This run uses the ASAP7 PDK with modified .lib files. The gates' delay, capacitance and power values were changed, so the results differ from those of the original ASAP7. The other PDK files (.lef, .gds, wire RC) are unchanged.

==> src/rtl/serial_byte_feeder_pkg.sv <==
// Shared widths, FSM states and FIFO payload for the serial byte feeder.
package serial_feeder_pkg;

    localparam int unsigned BYTE_W = 8;
    localparam int unsigned CNT_W  = 3;

    typedef enum logic [0:0] {
        IDLE  = 1'b0,
        SHIFT = 1'b1
    } state_e;

    // One FIFO entry: the byte and the direction it is to be shifted in.
    typedef struct packed {
        logic              dir;
        logic [BYTE_W-1:0] data;
    } feed_entry_t;

    // First bit on the wire: MSB for left shift, LSB for right shift.
    function automatic logic first_bit(input logic [BYTE_W-1:0] data, input logic dir);
        return dir ? data[0] : data[BYTE_W-1];
    endfunction

endpackage

==> src/rtl/serial_byte_feeder_byte_fifo.sv <==
// Small synchronous FIFO of byte/direction entries with registered level and flags.
module byte_fifo
    import serial_feeder_pkg::*;
#(
    parameter int unsigned DEPTH = 2
) (
    input  logic                     clk,
    input  logic                     rst,
    input  logic                     wr_en,
    input  feed_entry_t              wr_data,
    input  logic                     rd_en,
    output feed_entry_t              rd_data_c,
    output logic [$clog2(DEPTH):0]   level,
    output logic                     full,
    output logic                     empty
);

    localparam int unsigned PTR_W = $clog2(DEPTH);
    localparam int unsigned LVL_W = PTR_W + 1;

    feed_entry_t        mem [DEPTH];
    logic [PTR_W-1:0]   wr_ptr;
    logic [PTR_W-1:0]   rd_ptr;
    logic [LVL_W-1:0]   level_d;
    logic               push_c;
    logic               pop_c;

    assign push_c    = wr_en && !full;
    assign pop_c     = rd_en && !empty;
    assign rd_data_c = mem[rd_ptr];

    // Next occupancy; a simultaneous push and pop leaves it unchanged.
    always_comb begin
        level_d = level;
        case ({push_c, pop_c})
            2'b10:   level_d = level + LVL_W'(1);
            2'b01:   level_d = level - LVL_W'(1);
            default: level_d = level;
        endcase
    end

    // Storage array; flushing is done by resetting the pointers, not the data.
    always_ff @(posedge clk) begin
        if (push_c) begin
            mem[wr_ptr] <= wr_data;
        end
    end

    // Pointers wrap naturally because DEPTH is a power of two.
    always_ff @(posedge clk) begin
        if (!rst) begin
            wr_ptr <= '0;
            rd_ptr <= '0;
            level  <= '0;
            full   <= 1'b0;
            empty  <= 1'b1;
        end else begin
            if (push_c) begin
                wr_ptr <= wr_ptr + PTR_W'(1);
            end
            if (pop_c) begin
                rd_ptr <= rd_ptr + PTR_W'(1);
            end
            level <= level_d;
            full  <= (level_d == LVL_W'(DEPTH));
            empty <= (level_d == '0);
        end
    end

endmodule

==> src/rtl/serial_byte_feeder.sv <==
// Serializes buffered bytes into an 8-bit direction-selectable shift register,
// ordering bits so the register's parallel output equals each accepted byte.
module serial_byte_feeder
    import serial_feeder_pkg::*;
#(
    parameter int unsigned DEPTH    = 2,
    parameter logic        IDLE_BIT = 1'b0
) (
    input  logic                     clk,
    input  logic                     rst,
    input  logic [BYTE_W-1:0]        s_data,
    input  logic                     s_dir,
    input  logic                     s_valid,
    output logic                     s_ready,
    output logic                     ser_in,
    output logic                     ser_dir,
    output logic                     busy,
    output logic                     word_valid,
    output logic [$clog2(DEPTH):0]   level
);

    localparam logic [CNT_W-1:0] LAST_BIT = CNT_W'(BYTE_W - 1);

    state_e              state_q;
    state_e              state_d;
    logic [CNT_W-1:0]    cnt_q;
    logic [CNT_W-1:0]    cnt_d;
    logic [BYTE_W-1:0]   sreg_q;
    logic [BYTE_W-1:0]   sreg_d;
    logic                ser_in_d;
    logic                ser_dir_d;
    logic                busy_d;
    logic                word_valid_d;
    logic                pop_c;
    logic                push_c;
    logic                fifo_full;
    logic                fifo_empty;
    feed_entry_t         wr_entry;
    feed_entry_t         head_c;

    assign s_ready       = !fifo_full;
    assign push_c        = s_valid && s_ready;
    assign wr_entry.dir  = s_dir;
    assign wr_entry.data = s_data;

    byte_fifo #(
        .DEPTH (DEPTH)
    ) u_fifo (
        .clk       (clk),
        .rst       (rst),
        .wr_en     (push_c),
        .wr_data   (wr_entry),
        .rd_en     (pop_c),
        .rd_data_c (head_c),
        .level     (level),
        .full      (fifo_full),
        .empty     (fifo_empty)
    );

    // State register plus the datapath and output registers it steers.
    always_ff @(posedge clk) begin
        if (!rst) begin
            state_q    <= IDLE;
            cnt_q      <= '0;
            sreg_q     <= '0;
            ser_in     <= IDLE_BIT;
            ser_dir    <= 1'b0;
            busy       <= 1'b0;
            word_valid <= 1'b0;
        end else begin
            state_q    <= state_d;
            cnt_q      <= cnt_d;
            sreg_q     <= sreg_d;
            ser_in     <= ser_in_d;
            ser_dir    <= ser_dir_d;
            busy       <= busy_d;
            word_valid <= word_valid_d;
        end
    end

    // Next state: load a byte from the FIFO head or advance one bit per cycle.
    always_comb begin
        state_d      = state_q;
        cnt_d        = cnt_q;
        sreg_d       = sreg_q;
        ser_in_d     = ser_in;
        ser_dir_d    = ser_dir;
        word_valid_d = 1'b0;
        pop_c        = 1'b0;

        case (state_q)
            IDLE: begin
                ser_in_d = IDLE_BIT;
                if (!fifo_empty) begin
                    pop_c     = 1'b1;
                    sreg_d    = head_c.data;
                    ser_dir_d = head_c.dir;
                    ser_in_d  = first_bit(head_c.data, head_c.dir);
                    cnt_d     = '0;
                    state_d   = SHIFT;
                end
            end

            SHIFT: begin
                if (cnt_q == LAST_BIT) begin
                    // Eighth bit is on the wire: the byte lands downstream this edge.
                    word_valid_d = 1'b1;
                    if (!fifo_empty) begin
                        pop_c     = 1'b1;
                        sreg_d    = head_c.data;
                        ser_dir_d = head_c.dir;
                        ser_in_d  = first_bit(head_c.data, head_c.dir);
                        cnt_d     = '0;
                    end else begin
                        ser_in_d = IDLE_BIT;
                        state_d  = IDLE;
                    end
                end else begin
                    cnt_d = cnt_q + CNT_W'(1);
                    if (ser_dir) begin
                        // Right shift downstream: walk towards the MSB.
                        sreg_d   = sreg_q >> 1;
                        ser_in_d = sreg_q[1];
                    end else begin
                        // Left shift downstream: walk towards the LSB.
                        sreg_d   = sreg_q << 1;
                        ser_in_d = sreg_q[BYTE_W-2];
                    end
                end
            end

            default: begin
                ser_in_d = IDLE_BIT;
                state_d  = IDLE;
            end
        endcase

        busy_d = (state_d == SHIFT);
    end

endmodule

==> config.mk <==
export PLATFORM = asap7
export DESIGN_NAME = serial_byte_feeder
export DESIGN_NICKNAME = d
export VERILOG_FILES = /design/src/rtl/serial_byte_feeder_pkg.sv /design/src/rtl/serial_byte_feeder_byte_fifo.sv /design/src/rtl/serial_byte_feeder.sv
export SDC_FILE = /design/constraint.sdc
export NUM_CORES = 1
export LEC_CHECK = 0
export BC_NLDM_LIB_FILES = /design/modified/asap7sc7p5t_AO_RVT_FF_nldm_211120.lib /design/modified/asap7sc7p5t_INVBUF_RVT_FF_nldm_220122.lib /design/modified/asap7sc7p5t_OA_RVT_FF_nldm_211120.lib /design/modified/asap7sc7p5t_SIMPLE_RVT_FF_nldm_211120.lib /design/modified/asap7sc7p5t_SEQ_RVT_FF_nldm_220123.lib
export BUFFER_PORTS_ARGS = -buffer_cell BUFx2_ASAP7_75t_R
export CAP_MARGIN = 20
export CORE_MARGIN = 1
export CORE_UTILIZATION = 59
export CORNER = BC
export DETAILED_ROUTE_END_ITERATION = 6
export PLACE_DENSITY = 0.81
export SLEW_MARGIN = 20
export SYNTH_ARGS = -nofsm -noshare
export SYNTH_HDL_FRONTEND = slang
export SYNTH_SLANG_ARGS = --single-unit
==> constraint.sdc <==
# times in ps, capacitances in fF
create_clock -name clk -period 140 [get_ports clk]
set_input_delay 7 -clock clk [delete_from_list [all_inputs] [get_ports clk]]
set_output_delay 7 -clock clk [all_outputs]
set_load 1 [all_outputs]
==> asap7_excerpts/config.mk <==
# Excerpt of asap7/config.mk
# The design's config.mk overrides what is set with ?=.
export DONT_USE_CELLS          = *x1p*_ASAP7* *xp*_ASAP7*
export DONT_USE_CELLS          += SDF* ICG*
export IO_PLACER_H             ?= M4
export IO_PLACER_V             ?= M5
export PLACE_DENSITY ?= 0.60
export MIN_ROUTING_LAYER       ?= M2
export MIN_CLK_ROUTING_LAYER   ?= M4
export MAX_ROUTING_LAYER       ?= M7
==> asap7_excerpts/tech.lef <==
# Excerpt of asap7/lef/asap7_tech_1x_201209.lef
LAYER M2
  TYPE ROUTING ;
  DIRECTION HORIZONTAL ;
  WIDTH 0.018 ;
  PITCH 0.045 0.036 ;
END M2
LAYER M3
  TYPE ROUTING ;
  DIRECTION VERTICAL ;
  PITCH 0.036 ;
  WIDTH 0.018 ;
END M3
LAYER M4
  TYPE ROUTING ;
  DIRECTION HORIZONTAL ;
  PITCH 0.048 ;
  WIDTH 0.024 ;
END M4
LAYER M5
  TYPE ROUTING ;
  DIRECTION VERTICAL ;
  PITCH 0.048 ;
  WIDTH 0.024 ;
END M5
LAYER M6
  TYPE ROUTING ;
  DIRECTION HORIZONTAL ;
  PITCH 0.064 ;
  WIDTH 0.032 ;
END M6
LAYER M7
  TYPE ROUTING ;
  DIRECTION VERTICAL ;
  PITCH 0.064 ;
  WIDTH 0.032 ;
  TYPE ROUTING ;
  DIRECTION VERTICAL ;
END M7
# Excerpt of asap7/lef/asap7sc7p5t_28_R_1x_220121a.lef
SITE asap7sc7p5t
  CLASS CORE ;
  SIZE 0.054 BY 0.270 ;
END asap7sc7p5t
==> asap7_excerpts/setRC.tcl <==
# Excerpt of asap7/setRC.tcl
# kohm/um and fF/um, for estimates until the routed wires are extracted.
set_layer_rc -layer M2 -resistance 4.62311E-02 -capacitance 1.84542E-01
set_layer_rc -layer M3 -resistance 3.63251E-02 -capacitance 1.53955E-01
set_layer_rc -layer M4 -resistance 2.03083E-02 -capacitance 1.89434E-01
set_layer_rc -layer M5 -resistance 1.93005E-02 -capacitance 1.71593E-01
set_layer_rc -layer M6 -resistance 1.18619E-02 -capacitance 1.76146E-01
set_layer_rc -layer M7 -resistance 1.25311E-02 -capacitance 1.47030E-01
set_wire_rc -signal -resistance 3.23151E-02 -capacitance 1.73323E-01
set_wire_rc -clock -resistance 5.13971E-02 -capacitance 1.44549E-01
==> asap7_excerpts/modified/cells.lib <==
/* Modified .lib (not the original ASAP7 values) */
/* Excerpt of the modified library that the flow read. Cells: for some kinds of gate, the type with
   the most instances after synthesis of the first run. It also covers part of the worst setup path
   after layout of the first run. Some of that path's arcs have their delay table, with only the
   index points near the path's slews and loads. Where several tables fit an arc's edges, the
   slowest sets its delay; tables that set no delay on this path are left out. Further tables are
   examples, with their first few index points only. All files have the units and conditions of the
   first. Other cells, attributes and tables are omitted. */
/* /design/modified/asap7sc7p5t_AO_RVT_FF_nldm_211120.lib (modified) */
library (asap7sc7p5t_AO_RVT_FF_nldm_211120) {
  delay_model : table_lookup;
  capacitive_load_unit (1,ff);
  leakage_power_unit : "1pW";
  time_unit : "1ps";
  voltage_unit : "1V";
  input_threshold_pct_fall : 50;
  input_threshold_pct_rise : 50;
  nom_voltage : 0.77;
  output_threshold_pct_fall : 50;
  output_threshold_pct_rise : 50;
  slew_lower_threshold_pct_fall : 10;
  slew_lower_threshold_pct_rise : 10;
  slew_upper_threshold_pct_fall : 90;
  slew_upper_threshold_pct_rise : 90;
  lu_table_template (delay_template_7x7_x1) {
    variable_1 : input_net_transition;
    variable_2 : total_output_net_capacitance;
  }
  power_lut_template (power_template_7x7_x1) {
    variable_1 : input_transition_time;
    variable_2 : total_output_net_capacitance;
  }
  cell (AO21x1_ASAP7_75t_R) {
    area : 0.08748;
    leakage_power () {
      value : 95.1375;
    }
    pin (Y) {
      direction : output;
      function : "(A1 * A2) + (B)";
      timing () {
        related_pin : "A2";
        timing_sense : positive_unate;
        timing_type : combinational;
        cell_fall (delay_template_7x7_x1) {
          index_1 ("5, 10, 20");
          index_2 ("5.76, 11.52");
          values ( \
            "18.9829, 28.6352", \
            "19.9635, 29.6042", \
            "21.8791, 31.5348" \
          );
        }
      }
      internal_power () {
        related_pin : "B";
        when : "(!A1 * !A2)";
        rise_power (power_template_7x7_x1) {
          index_1 ("5, 10");
          index_2 ("0.72, 1.44, 2.88");
          values ( \
            "0.0722465, 0.0756453, 0.0785929", \
            "0.0687776, 0.0715743, 0.0746251" \
          );
        }
      }
    }
    pin (A1) {
      direction : input;
      capacitance : 0.558007;
      rise_capacitance : 0.558007;
      fall_capacitance : 0.550437;
    }
    pin (A2) {
      direction : input;
      capacitance : 0.570756;
      rise_capacitance : 0.570756;
      fall_capacitance : 0.570601;
    }
    pin (B) {
      direction : input;
      capacitance : 0.571017;
      rise_capacitance : 0.564136;
      fall_capacitance : 0.571017;
    }
  }
}
/* /design/modified/asap7sc7p5t_INVBUF_RVT_FF_nldm_220122.lib (modified) */
library (asap7sc7p5t_INVBUF_RVT_FF_nldm_211120) {
  lu_table_template (delay_template_7x7_x1) {
    variable_1 : input_net_transition;
    variable_2 : total_output_net_capacitance;
  }
  cell (BUFx2_ASAP7_75t_R) {
    area : 0.0729;
    leakage_power () {
      value : 109.593;
    }
    pin (Y) {
      direction : output;
      function : "A";
      timing () {
        related_pin : "A";
        timing_sense : positive_unate;
        timing_type : combinational;
        cell_rise (delay_template_7x7_x1) {
          index_1 ("5, 10, 20");
          index_2 ("1.44, 2.88");
          values ( \
            "6.67316, 7.87582", \
            "7.475, 8.67459", \
            "8.896, 10.0881" \
          );
        }
      }
    }
    pin (A) {
      direction : input;
      capacitance : 0.490486;
      rise_capacitance : 0.490486;
      fall_capacitance : 0.4902;
    }
  }
  cell (INVx1_ASAP7_75t_R) {
    area : 0.04374;
    leakage_power () {
      value : 59.6876;
    }
    pin (Y) {
      direction : output;
      function : "!A";
      timing () {
        related_pin : "A";
        timing_sense : negative_unate;
        timing_type : combinational;
        cell_rise (delay_template_7x7_x1) {
          index_1 ("5, 10, 20");
          index_2 ("0.72, 1.44");
          values ( \
            "2.93439, 4.05016", \
            "3.76945, 5.00027", \
            "4.95121, 6.58612" \
          );
        }
      }
    }
    pin (A) {
      direction : input;
      capacitance : 0.615344;
      rise_capacitance : 0.61531;
      fall_capacitance : 0.615344;
    }
  }
}
/* /design/modified/asap7sc7p5t_OA_RVT_FF_nldm_211120.lib (modified) */
library (asap7sc7p5t_OA_RVT_FF_nldm_211120) {
  lu_table_template (delay_template_7x7_x1) {
    variable_1 : input_net_transition;
    variable_2 : total_output_net_capacitance;
  }
  cell (OA21x2_ASAP7_75t_R) {
    area : 0.10206;
    leakage_power () {
      value : 211.923;
    }
    pin (Y) {
      direction : output;
      function : "(A1 * B) + (A2 * B)";
      timing () {
        related_pin : "A1";
        timing_sense : positive_unate;
        timing_type : combinational;
        cell_rise (delay_template_7x7_x1) {
          index_1 ("5, 10, 20");
          index_2 ("1.44, 2.88");
          values ( \
            "10.7305, 12.4666", \
            "11.7331, 13.4697", \
            "13.6555, 15.3742" \
          );
        }
      }
    }
    pin (A1) {
      direction : input;
      capacitance : 0.476135;
      rise_capacitance : 0.469792;
      fall_capacitance : 0.476135;
    }
    pin (A2) {
      direction : input;
      capacitance : 0.499337;
      rise_capacitance : 0.499337;
      fall_capacitance : 0.499284;
    }
    pin (B) {
      direction : input;
      capacitance : 0.489967;
      rise_capacitance : 0.489967;
      fall_capacitance : 0.484524;
    }
  }
}
/* /design/modified/asap7sc7p5t_SIMPLE_RVT_FF_nldm_211120.lib (modified) */
library (asap7sc7p5t_SIMPLE_RVT_FF_nldm_250407) {
  lu_table_template (delay_template_7x7) {
    variable_1 : input_net_transition;
    variable_2 : total_output_net_capacitance;
  }
  power_lut_template (power_template_7x7) {
    variable_1 : input_transition_time;
    variable_2 : total_output_net_capacitance;
  }
  cell (AND2x2_ASAP7_75t_R) {
    area : 0.08748;
    cell_leakage_power : 108.754;
    leakage_power () {
      value : 108.754;
    }
    pin (Y) {
      direction : output;
      function : "(A * B)";
      timing () {
        related_pin : "A";
        timing_sense : positive_unate;
        timing_type : combinational;
        cell_rise (delay_template_7x7) {
          index_1 ("5, 10, 20");
          index_2 ("1.44, 2.88, 5.76");
          values ( \
            "11.4346, 13.3926, 16.7701", \
            "12.1979, 14.154, 17.527", \
            "13.56, 15.5264, 18.9095" \
          );
        }
      }
    }
    pin (A) {
      direction : input;
      capacitance : 0.469387;
      rise_capacitance : 0.469387;
      fall_capacitance : 0.460016;
    }
    pin (B) {
      direction : input;
      capacitance : 0.478919;
      rise_capacitance : 0.478195;
      fall_capacitance : 0.478919;
    }
  }
  cell (NAND2x1_ASAP7_75t_R) {
    area : 0.08748;
    cell_leakage_power : 119.027;
    leakage_power () {
      value : 119.027;
    }
    pin (Y) {
      direction : output;
      function : "(!A) + (!B)";
      timing () {
        related_pin : "A";
        timing_sense : negative_unate;
        timing_type : combinational;
        cell_rise (delay_template_7x7) {
          index_1 ("5, 10, 20");
          index_2 ("0.72, 1.44");
          values ( \
            "4.18767, 5.26889", \
            "5.07275, 6.16043", \
            "6.63892, 7.93309" \
          );
        }
      }
    }
    pin (A) {
      direction : input;
      capacitance : 0.766076;
      rise_capacitance : 0.766076;
      fall_capacitance : 0.74217;
    }
    pin (B) {
      direction : input;
      capacitance : 0.76719;
      rise_capacitance : 0.766047;
      fall_capacitance : 0.76719;
    }
  }
  cell (NOR2x1_ASAP7_75t_R) {
    area : 0.08748;
    cell_leakage_power : 79.3601;
    leakage_power () {
      value : 79.3601;
    }
    pin (Y) {
      direction : output;
      function : "(!A * !B)";
      timing () {
        related_pin : "A";
        timing_sense : negative_unate;
        timing_type : combinational;
        cell_rise (delay_template_7x7) {
          index_1 ("5, 10");
          index_2 ("0.72, 1.44");
          values ( \
            "5.28561, 6.75721", \
            "6.23502, 7.75359" \
          );
        }
      }
      internal_power () {
        related_pin : "B";
        rise_power (power_template_7x7) {
          index_1 ("5, 10");
          index_2 ("0.72, 1.44");
          values ( \
            "0.460394, 0.471034", \
            "0.448564, 0.457388" \
          );
        }
      }
    }
    pin (A) {
      direction : input;
      capacitance : 0.751714;
      rise_capacitance : 0.726398;
      fall_capacitance : 0.751714;
    }
    pin (B) {
      direction : input;
      capacitance : 0.761891;
      rise_capacitance : 0.761891;
      fall_capacitance : 0.760539;
    }
  }
  cell (OR3x1_ASAP7_75t_R) {
    area : 0.08748;
    cell_leakage_power : 141.973;
    leakage_power () {
      value : 141.973;
    }
    pin (Y) {
      direction : output;
      function : "(A) + (B) + (C)";
    }
    pin (A) {
      direction : input;
      capacitance : 0.47066;
      rise_capacitance : 0.47066;
      fall_capacitance : 0.469776;
    }
    pin (B) {
      direction : input;
      capacitance : 0.441495;
      rise_capacitance : 0.433051;
      fall_capacitance : 0.441495;
    }
    pin (C) {
      direction : input;
      capacitance : 0.465313;
      rise_capacitance : 0.455877;
      fall_capacitance : 0.465313;
    }
  }
  cell (OR3x2_ASAP7_75t_R) {
    area : 0.10206;
    pin (Y) {
      direction : output;
      function : "(A) + (B) + (C)";
      timing () {
        related_pin : "B";
        timing_sense : positive_unate;
        timing_type : combinational;
        cell_fall (delay_template_7x7) {
          index_1 ("10, 20, 40");
          index_2 ("2.88, 5.76, 11.52");
          values ( \
            "20.9139, 24.4552, 30.404", \
            "22.5916, 26.135, 32.0839", \
            "25.7593, 29.3447, 35.3084" \
          );
        }
      }
    }
    pin (A) {
      direction : input;
      capacitance : 0.471291;
      rise_capacitance : 0.471291;
      fall_capacitance : 0.470546;
    }
    pin (B) {
      direction : input;
      capacitance : 0.441456;
      rise_capacitance : 0.43293;
      fall_capacitance : 0.441456;
    }
    pin (C) {
      direction : input;
      capacitance : 0.463254;
      rise_capacitance : 0.453865;
      fall_capacitance : 0.463254;
    }
  }
  cell (OR4x1_ASAP7_75t_R) {
    area : 0.10206;
    pin (Y) {
      direction : output;
      function : "(A) + (B) + (C) + (D)";
      timing () {
        related_pin : "D";
        timing_sense : positive_unate;
        timing_type : combinational;
        cell_fall (delay_template_7x7) {
          index_1 ("10, 20");
          index_2 ("0.72, 1.44");
          values ( \
            "19.7043, 21.861", \
            "20.834, 22.9966" \
          );
        }
      }
    }
    pin (A) {
      direction : input;
      capacitance : 0.47299;
      rise_capacitance : 0.47299;
      fall_capacitance : 0.471874;
    }
    pin (B) {
      direction : input;
      capacitance : 0.441824;
      rise_capacitance : 0.433544;
      fall_capacitance : 0.441824;
    }
    pin (C) {
      direction : input;
      capacitance : 0.44088;
      rise_capacitance : 0.43176;
      fall_capacitance : 0.44088;
    }
    pin (D) {
      direction : input;
      capacitance : 0.453919;
      rise_capacitance : 0.444002;
      fall_capacitance : 0.453919;
    }
  }
  cell (XNOR2x1_ASAP7_75t_R) {
    area : 0.17496;
    cell_leakage_power : 261.015;
    leakage_power () {
      value : 261.015;
    }
    pin (Y) {
      direction : output;
      function : "(A * B) + (!A * !B)";
      timing () {
        related_pin : "A";
        timing_sense : positive_unate;
        timing_type : combinational;
        when : "B";
        cell_fall (delay_template_7x7) {
          index_1 ("20, 40");
          index_2 ("1.44, 2.88, 5.76");
          values ( \
            "13.585, 15.7735, 19.9433", \
            "16.428, 18.6533, 22.8369" \
          );
        }
      }
    }
    pin (A) {
      direction : input;
      capacitance : 1.63078;
      rise_capacitance : 1.58748;
      fall_capacitance : 1.63078;
    }
    pin (B) {
      direction : input;
      capacitance : 1.64826;
      rise_capacitance : 1.6344;
      fall_capacitance : 1.64826;
    }
  }
}
/* /design/modified/asap7sc7p5t_SEQ_RVT_FF_nldm_220123.lib (modified) */
library (asap7sc7p5t_SEQ_RVT_FF_nldm_220123) {
  lu_table_template (delay_template_7x7) {
    variable_1 : input_net_transition;
    variable_2 : total_output_net_capacitance;
  }
  power_lut_template (passive_power_template_7x1) {
    variable_1 : input_transition_time;
  }
  cell (DFFHQNx1_ASAP7_75t_R) {
    area : 0.2916;
    leakage_power () {
      value : 167.275;
    }
    pin (QN) {
      direction : output;
      function : "IQN";
      timing () {
        related_pin : "CLK";
        timing_sense : non_unate;
        timing_type : rising_edge;
        cell_fall (delay_template_7x7) {
          index_1 ("10, 20");
          index_2 ("2.88, 5.76");
          values ( \
            "24.5641, 29.6138", \
            "26.1088, 31.1601" \
          );
        }
      }
    }
    pin (CLK) {
      direction : input;
      capacitance : 0.495909;
      rise_capacitance : 0.491577;
      fall_capacitance : 0.495909;
      internal_power () {
        when : "(!D * !QN)";
        fall_power (passive_power_template_7x1) {
          index_1 ("5, 10");
          values ( \
            "0.802932, 0.796451" \
          );
        }
      }
    }
    pin (D) {
      direction : input;
      capacitance : 0.590282;
      rise_capacitance : 0.590282;
      fall_capacitance : 0.588293;
    }
    ff (IQN,IQNN) {
      clocked_on : "CLK";
      next_state : "!D";
    }
  }
}
Results with the modified .lib:
=== Cells and area after synthesis of the first run, for the excerpt's cell types ===
{| class="wikitable"
|+ Cells by type
! cell type !! count !! area of all instances (sq um)
|-
| DFFHQNx1 || 40 || 11.664
|-
| AO21x1 || 33 || 2.887
|-
| NOR2x1 || 27 || 2.362
|-
| AND2x2 || 19 || 1.662
|-
| INVx1 || 17 || 0.744
|-
| OA21x2 || 12 || 1.225
|-
| NAND2x1 || 9 || 0.787
|-
| BUFx2 || 9 || 0.656
|-
| OR3x1 || 8 || 0.700
|-
| XNOR2x1 || 2 || 0.350
|-
| OR3x2 || 1 || 0.102
|-
| OR4x1 || 1 || 0.102
|-
| types not in the excerpt (15) || 36 || 4.534
|-
| total || 214 || 27.775
|}

=== Cell delays on the worst setup path of the routed design of the first run ===
With extracted wires. A load is pins plus wire; the timer also models wire resistance, so a delay can differ from the table's value at that load.

* Kind: flip-flop to flip-flop
* Launch clock arrival: 19.5 ps

{| class="wikitable"
|+ Arc by arc
! cell type !! pins !! edges !! wire delay to the input (ps) !! input transition (ps) !! fanout !! output load (fF) !! cell delay (ps)
|-
| DFFHQNx1 || CLK -> QN || rise -> fall || 0.0 || 14.0 || 6 || 3.81 || 26.7
|-
| OR3x2 || B -> Y || fall -> fall || 0.3 || 17.3 || 6 || 4.51 || 23.8
|-
| AO21x1 || A2 -> Y || fall -> fall || 0.6 || 14.5 || 10 || 7.37 || 23.1
|-
| XNOR2x1 || A -> Y || fall -> fall || 0.8 || 29.9 || 3 || 2.16 || 16.1
|-
| OR4x1 || D -> Y || fall -> fall || 0.1 || 12.4 || 1 || 1.10 || 21.1
|-
| NAND2x1 || A -> Y || fall -> rise || 0.1 || 9.2 || 1 || 1.02 || 5.3
|}

* Arrival time: 137.7 ps
* Required time: 155.6 ps
* Slack: 17.9 ps

Results with the modified .lib:
==> metrics, run 1 <==
Synth Warn #=1; GP Congestion=between 0.5 and 0.6; Simple-Gate Fraction of Synth Area=24.67%; area leader, netlist=DFFHQNx1; top cell type's share of synthesized area=a little over two fifths; Final Hold Slack=around 0.65 ps; status=complete, no violations; HP Start=rst; max-cap violation count=0; multi-input logic area=roughly 15 µm²; final WL=roughly 430 µm; Die X-Extent=~9 µm; crit end category=register; fmax=just over 8 GHz; Pleak=between 20 and 30 nW; root buf cell=BUFx2; R2R Path End=u_fifo.full; die area=approximately 80 µm²; post-synthesis register bit count=40; min-delay worst type=in2reg; Worst Path Required=156 ps; post-synthesis net count=roughly 230; worst slew pin tran=between 70 and 80 ps; PnR worst setup slack=about 18 ps; instance count of the mapped netlist=approximately 210; IO Port Bufs=18; share of layout cells above drive strength 1=36.93%; core area=approximately 46 µm²; CTS tree=built; Synth Area per Inst=0.1298 µm²; Final min period=around 120 ps; crit path kind=reg2reg; critical path arrival=138 ps; Routed Antenna Nets=0; vias in the first global route=1714; HPWL after DPL=301.5 µm; Ant. Diodes=0; max-slew violation count=0; Area contributors post-synth=DFFHQNx1 42%, AO21x1 10%, NOR2x1 8.5%, AND2x2 6.0%, OA21x2 4.4%; Vias/cell=about 6.3; Startpoint Class=register; global-route wire length before repair=a little over 700 µm; Reg-to-Reg Start=cnt_q[0]; Rel. slew slack=77.81%; fin crit share=between 80% and 90%; Final TNS setup=0 ps; grt ovf=0; Residual DRC=0; adder-cell share of the synthesized area=0%; Hold Vio Cnt, Final=0; Initial Util=between 60% and 70%; Setup-failing EPs final=0; Critical Path, Cell by Cell=OR3x2 > AO21x1 > XNOR2x1 > OR4x1 > NAND2x1; Reg2Reg Depth=5; cell family with most CP delay=simple AND/OR/NAND/NOR gates; asr flop ratio synth=0%; Peak supply drop=between 9 and 10 mV; XOR/XNOR share of the synthesized area=between 2 and 2.5%; Worst Hold End=state_q; Critical Path Slowest Stage Cell=DFFHQNx1; Primary FF master, synth=DFFHQNx1; area grow syn2layout=12.28%; TritonRoute pass-1 iters=4; die height=approximately 8.9 µm; Critical Path Fanout Max=10; clk buf depth=2; Num CTS Buffers=5; nets=252; Clock Pin Slew Worst Setup and Hold Paths=about 14 ps; clock latency on the worst-skew pair=between 15 and 20 ps; CTS H-tree lvls=2; post-synthesis compound-gate area fraction=25.35%; Place WS=between 15 and 20 ps; cell area power density=59870 nW/µm²; routed length per instance=between 1 and 1.5 µm; Rows=25; Largest stage delay, worst path=27 ps; Bufs and invs on worst path=0; Iteration-0 DRC Markers=13; fillers=260; I/O Pins=19; synthesized area=roughly 28 µm²; reg2reg setup slack=18 ps; unrepaired setup endpoints after global routing=no; largest net degree at the start of global routing=20; DR vias=approximately 1800; largest family of logic cells by synthesized area=compound AO/OA/AOI/OAI gates; clk sink count=40; Synth cell types=27; sequential fraction of the synthesis area=between 40% and 50%; Pwr Total=between 1.5 and 2 mW; Global Route Usage Sum=7.224%; Reg area=~12 µm²; Worst Skew=around 2.1 ps; hold-critical path depth=2
==> cells by family (layout without fill, tap and decap cells) <==
| family | Yosys count | count (layout) |
|---|---|---|
| buf+inv | 27 | 54 |
| flops | 40 | 40 |
| simple gates | 76 | 76 |
| compound gates | 67 | 67 |
| xor+xnor | 4 | 4 |
==> timing repair <==
item / in CTS / in global routing
hold buffers: 9 / 0
resized for setup: 0 / 0
endpoints found under the hold margin: 18 / 0
setup buffers: 0 / 0
==> cells in the mapped netlist, types with 3 or more instances <==
cell,count
DFFHQNx1,40
NOR2x1,27
NAND2x1,9
AOI21x1,4
INVx1,17
OR2x2,5
AOI211x1,3
OR3x1,8
OA211x2,9
AND3x1,3
BUFx2,9
AO21x1,33
OA21x2,12
AND2x2,19
==> layer usage <==
metal / vias to the layer above / global-route usage, % / wire length [µm]
M7: - / 0 / 0
M6: 0 / 0 / 0
M5: 0 / 2.547 / 13
M4: 15 / 2.854 / 36
M3: 88 / 14.08 / 210
M2: 975 / 15.67 / 174
M1: 767 / - / -
==> where the power goes <==
group / switching, mW / total, mW / internal (mW)
clock: 0.139 / 0.193 / 0.0538
combinational: 0.335 / 0.739 / 0.403
sequential: 0.129 / 0.936 / 0.807
total: 0.603 / 1.87 / 1.26
==> worst reg2reg max path, delay by kind of cell (launching register included) <==
| kind | cells | stage delay, ps |
|---|---|---|
| simple gates | 3 | 51 |
| compound gates | 1 | 24 |
| xor+xnor | 1 | 17 |
| flops | 1 | 27 |
==> per-stage QoR <==
step | util, % | cell area (µm²) | std cells
6_report | 67.90 | 31.19 | 291
3_5_place_dp | 65.14 | 29.92 | 274
5_1_grt | 67.90 | 31.19 | 291
2_1_floorplan | - | 27.77 | 214
3_3_place_gp | 65.14 | 29.92 | 274
4_1_cts | 67.90 | 31.19 | 291
==> flip-flops by register name, indices dropped and copies added, names as in the netlist, named ones only <==
name / cells
ser_dir: 1
cnt_q: 3
u_fifo.empty: 1
state_q: 1
sreg_q: 8
u_fifo.level: 2
u_fifo.rd_ptr: 1
u_fifo.mem: 18
u_fifo.full: 1
u_fifo.wr_ptr: 1
ser_in: 1
word_valid: 1
==> worst max-delay path by stage <==
stage | startpoint | cells past startpoint | to | slack (ps)
6_report | cnt_q[0] | 5 | u_fifo.full | 18
4_1_cts | cnt_q[0] | 5 | u_fifo.full | 20
3_3_place_gp | cnt_q[0] | 5 | u_fifo.level[0] | 19
5_1_grt | cnt_q[0] | 5 | u_fifo.full | 17
2_1_floorplan | cnt_q[0] | 6 | u_fifo.level[0] | 30
3_5_place_dp | cnt_q[0] | 5 | u_fifo.full | 18
==> cells in the final DEF (no fill, tap or decap), drive strengths merged, types with 5 or more instances in the layout <==
| cell | n |
|---|---|
| NAND2 | 9 |
| NOR2 | 29 |
| AND2 | 20 |
| BUF | 35 |
| DFFHQN | 40 |
| OR3 | 9 |
| OA21 | 12 |
| OR2 | 5 |
| AO21 | 33 |
| OA211 | 9 |
| INV | 19 |
==> cell type report <==
cell class / count / area share [%]
inverters: 17 / 2.384
clock buffers: 6 / 1.496
multi-input cells: 147 / 46.70
well taps: 50 / 4.675
clock inverters: 2 / 0.4675
flip-flops and latches: 40 / 37.40
repair buffers: 29 / 6.872
No activity file was read; power rests on OpenSTA's default activity.
==> inputs of run 2 (changes only) <==
Settings changed: MAX_ROUTING_LAYER set to M5.
Results with the modified .lib:
==> run 2 against run 1 <==
Hold slack worse by 0.21 ps; routed wire length fell by 0.92%; sequential power about the same; flip-flop and latch count unchanged; largest cell class unchanged.
==> metrics, run 2 (synthesis gave the netlist of run 1 again) <==
status=complete, no violations; max-cap violation count=0; commonest non-fill, non-tap cell in the layout=DFFHQNx1; share of layout cells above drive strength 1=between 30% and 40%; Setup-failing EPs final=0; Worst Skew=around 1.7 ps; Hold Vio Cnt, Final=0; clock latency on the worst-skew pair=~20 ps; Final TNS setup=0 ps; HPWL after DPL=~300 µm; unrepaired setup endpoints after global routing=no; Post-CTS Setup Bufs=0; I/O Pins=19; Routed Antenna Nets=0; Residual DRC=0; clk buf depth=2; Initial Util=between 60% and 70%; Pwr Total=between 1.5 and 2 mW; Final min period=approximately 120 ps; IO Port Bufs=18; global-route wire length before repair=between 700 and 800 µm; post-layout util=just under 70%; crit path kind=reg2reg; Rows=25; largest net degree at the start of global routing=20; Ant. Diodes=0; cts repair resizes=0; grt ovf=0; min-delay worst type=in2reg; crit end category=register; Vias/cell=around 6.3; Largest regs=u_fifo.mem (18), sreg_q (8), cnt_q (3); CTS tree=built; area grow syn2layout=12.28%; Global Route Usage Sum=9.186%; Largest Register=u_fifo.mem; cell area power density=59910 nW/µm²; Num CTS Buffers=5; routed length per instance=roughly 1.5 µm; nets=252; Critical Path Fanout Max=10; Startpoint Class=register; worst slew pin tran=~72 ps; die area=approximately 80 µm²; Iteration-0 DRC Markers=30; Pleak=~25 nW; Clock Pin Slew Worst Setup and Hold Paths=roughly 14 ps; reg2reg setup slack=between 15 and 20 ps; GP Congestion=0.5543; Die X-Extent=just under 9 µm; core area=45.93 µm²; fmax=between 8 and 9 GHz; critical path arrival=about 140 ps; fin crit share=86.34%; die height=between 8 and 9 µm; Peak supply drop=just over 9 mV; most frequent cells in the layout=40 x DFFHQNx1, 33 x AO21x1, 32 x BUFx2, 27 x NOR2x1, 19 x AND2x2; vias in the first global route=approximately 1700; clk sink count=40; Reg2Reg Depth=5; CTS H-tree lvls=2; hold-critical path depth=2; Worst Path Required=156 ps; cts hold-fix bufs=9; DR vias=roughly 1800; TritonRoute pass-1 iters=4; max-slew violation count=0; final WL=around 430 µm; Rel. slew slack=77.54%; max reg flops=18; root buf cell=BUFx2
run 2: cell counts in the layout (fill, tap and decap cells not counted):
Identical to the previous run, type by type.
run 2: final cells by class:
| cell class | instances | area (µm²) |
|---|---|---|
| fillers | 258 | 14.74 |
| multi-input cells | 147 | 14.57 |
| flip-flops and latches | 40 | 11.66 |
| repair buffers | 29 | 2.143 |
| well taps | 50 | 1.458 |
| inverters | 17 | 0.7436 |
| clock buffers | 6 | 0.4666 |
| clock inverters | 2 | 0.1458 |
run 2: per-layer routing:
layer	global-route usage [%]	routed length, µm	part of all wire (%)	vias up
M1	-	-	-	767
M2	15.58	174	40	970
M3	13.84	207	48	85
M4	2.643	36	8.4	14
M5	2.326	12	2.8	0
M6	-	0	0	0
M7	-	0	0	-
run 2: per-stage QoR:
step / hold slack, ps / instances / area, µm² / worst slack [ps]
after global routing: 0.6794 / 291 / 31.19 / 16.89
final: 0.4365 / 291 / 31.19 / 19.12
after CTS: 0.5835 / 291 / 31.19 / 20.31
after global placement: 17.12 / 274 / 29.92 / 19.35
after detailed placement: 17.21 / 274 / 29.92 / 17.77
after floorplan: 8.297 / 214 / 27.77 / 30.25
run 2: worst max-delay path, cell delays in order (launching register included):
cell,delay [ps]
DFFHQNx1,27
OR3x2,24
AO21x1,23
XNOR2x1,16
OR4x1,21
NAND2x1,5
run 2: report_power, final:
group / total [mW] / switching [mW] / internal (mW)
Sequential: 0.936 / 0.129 / 0.807
Combinational: 0.739 / 0.336 / 0.403
Clock: 0.194 / 0.140 / 0.0539
Total: 1.87 / 0.604 / 1.26
run 2: worst paths after layout:
kind	start	to
setup / recovery	cnt_q[0]	u_fifo.full
hold / removal	rst	state_q
setup reg to reg	cnt_q[0]	u_fifo.full
hold reg to reg	cnt_q[2]	cnt_q[2]
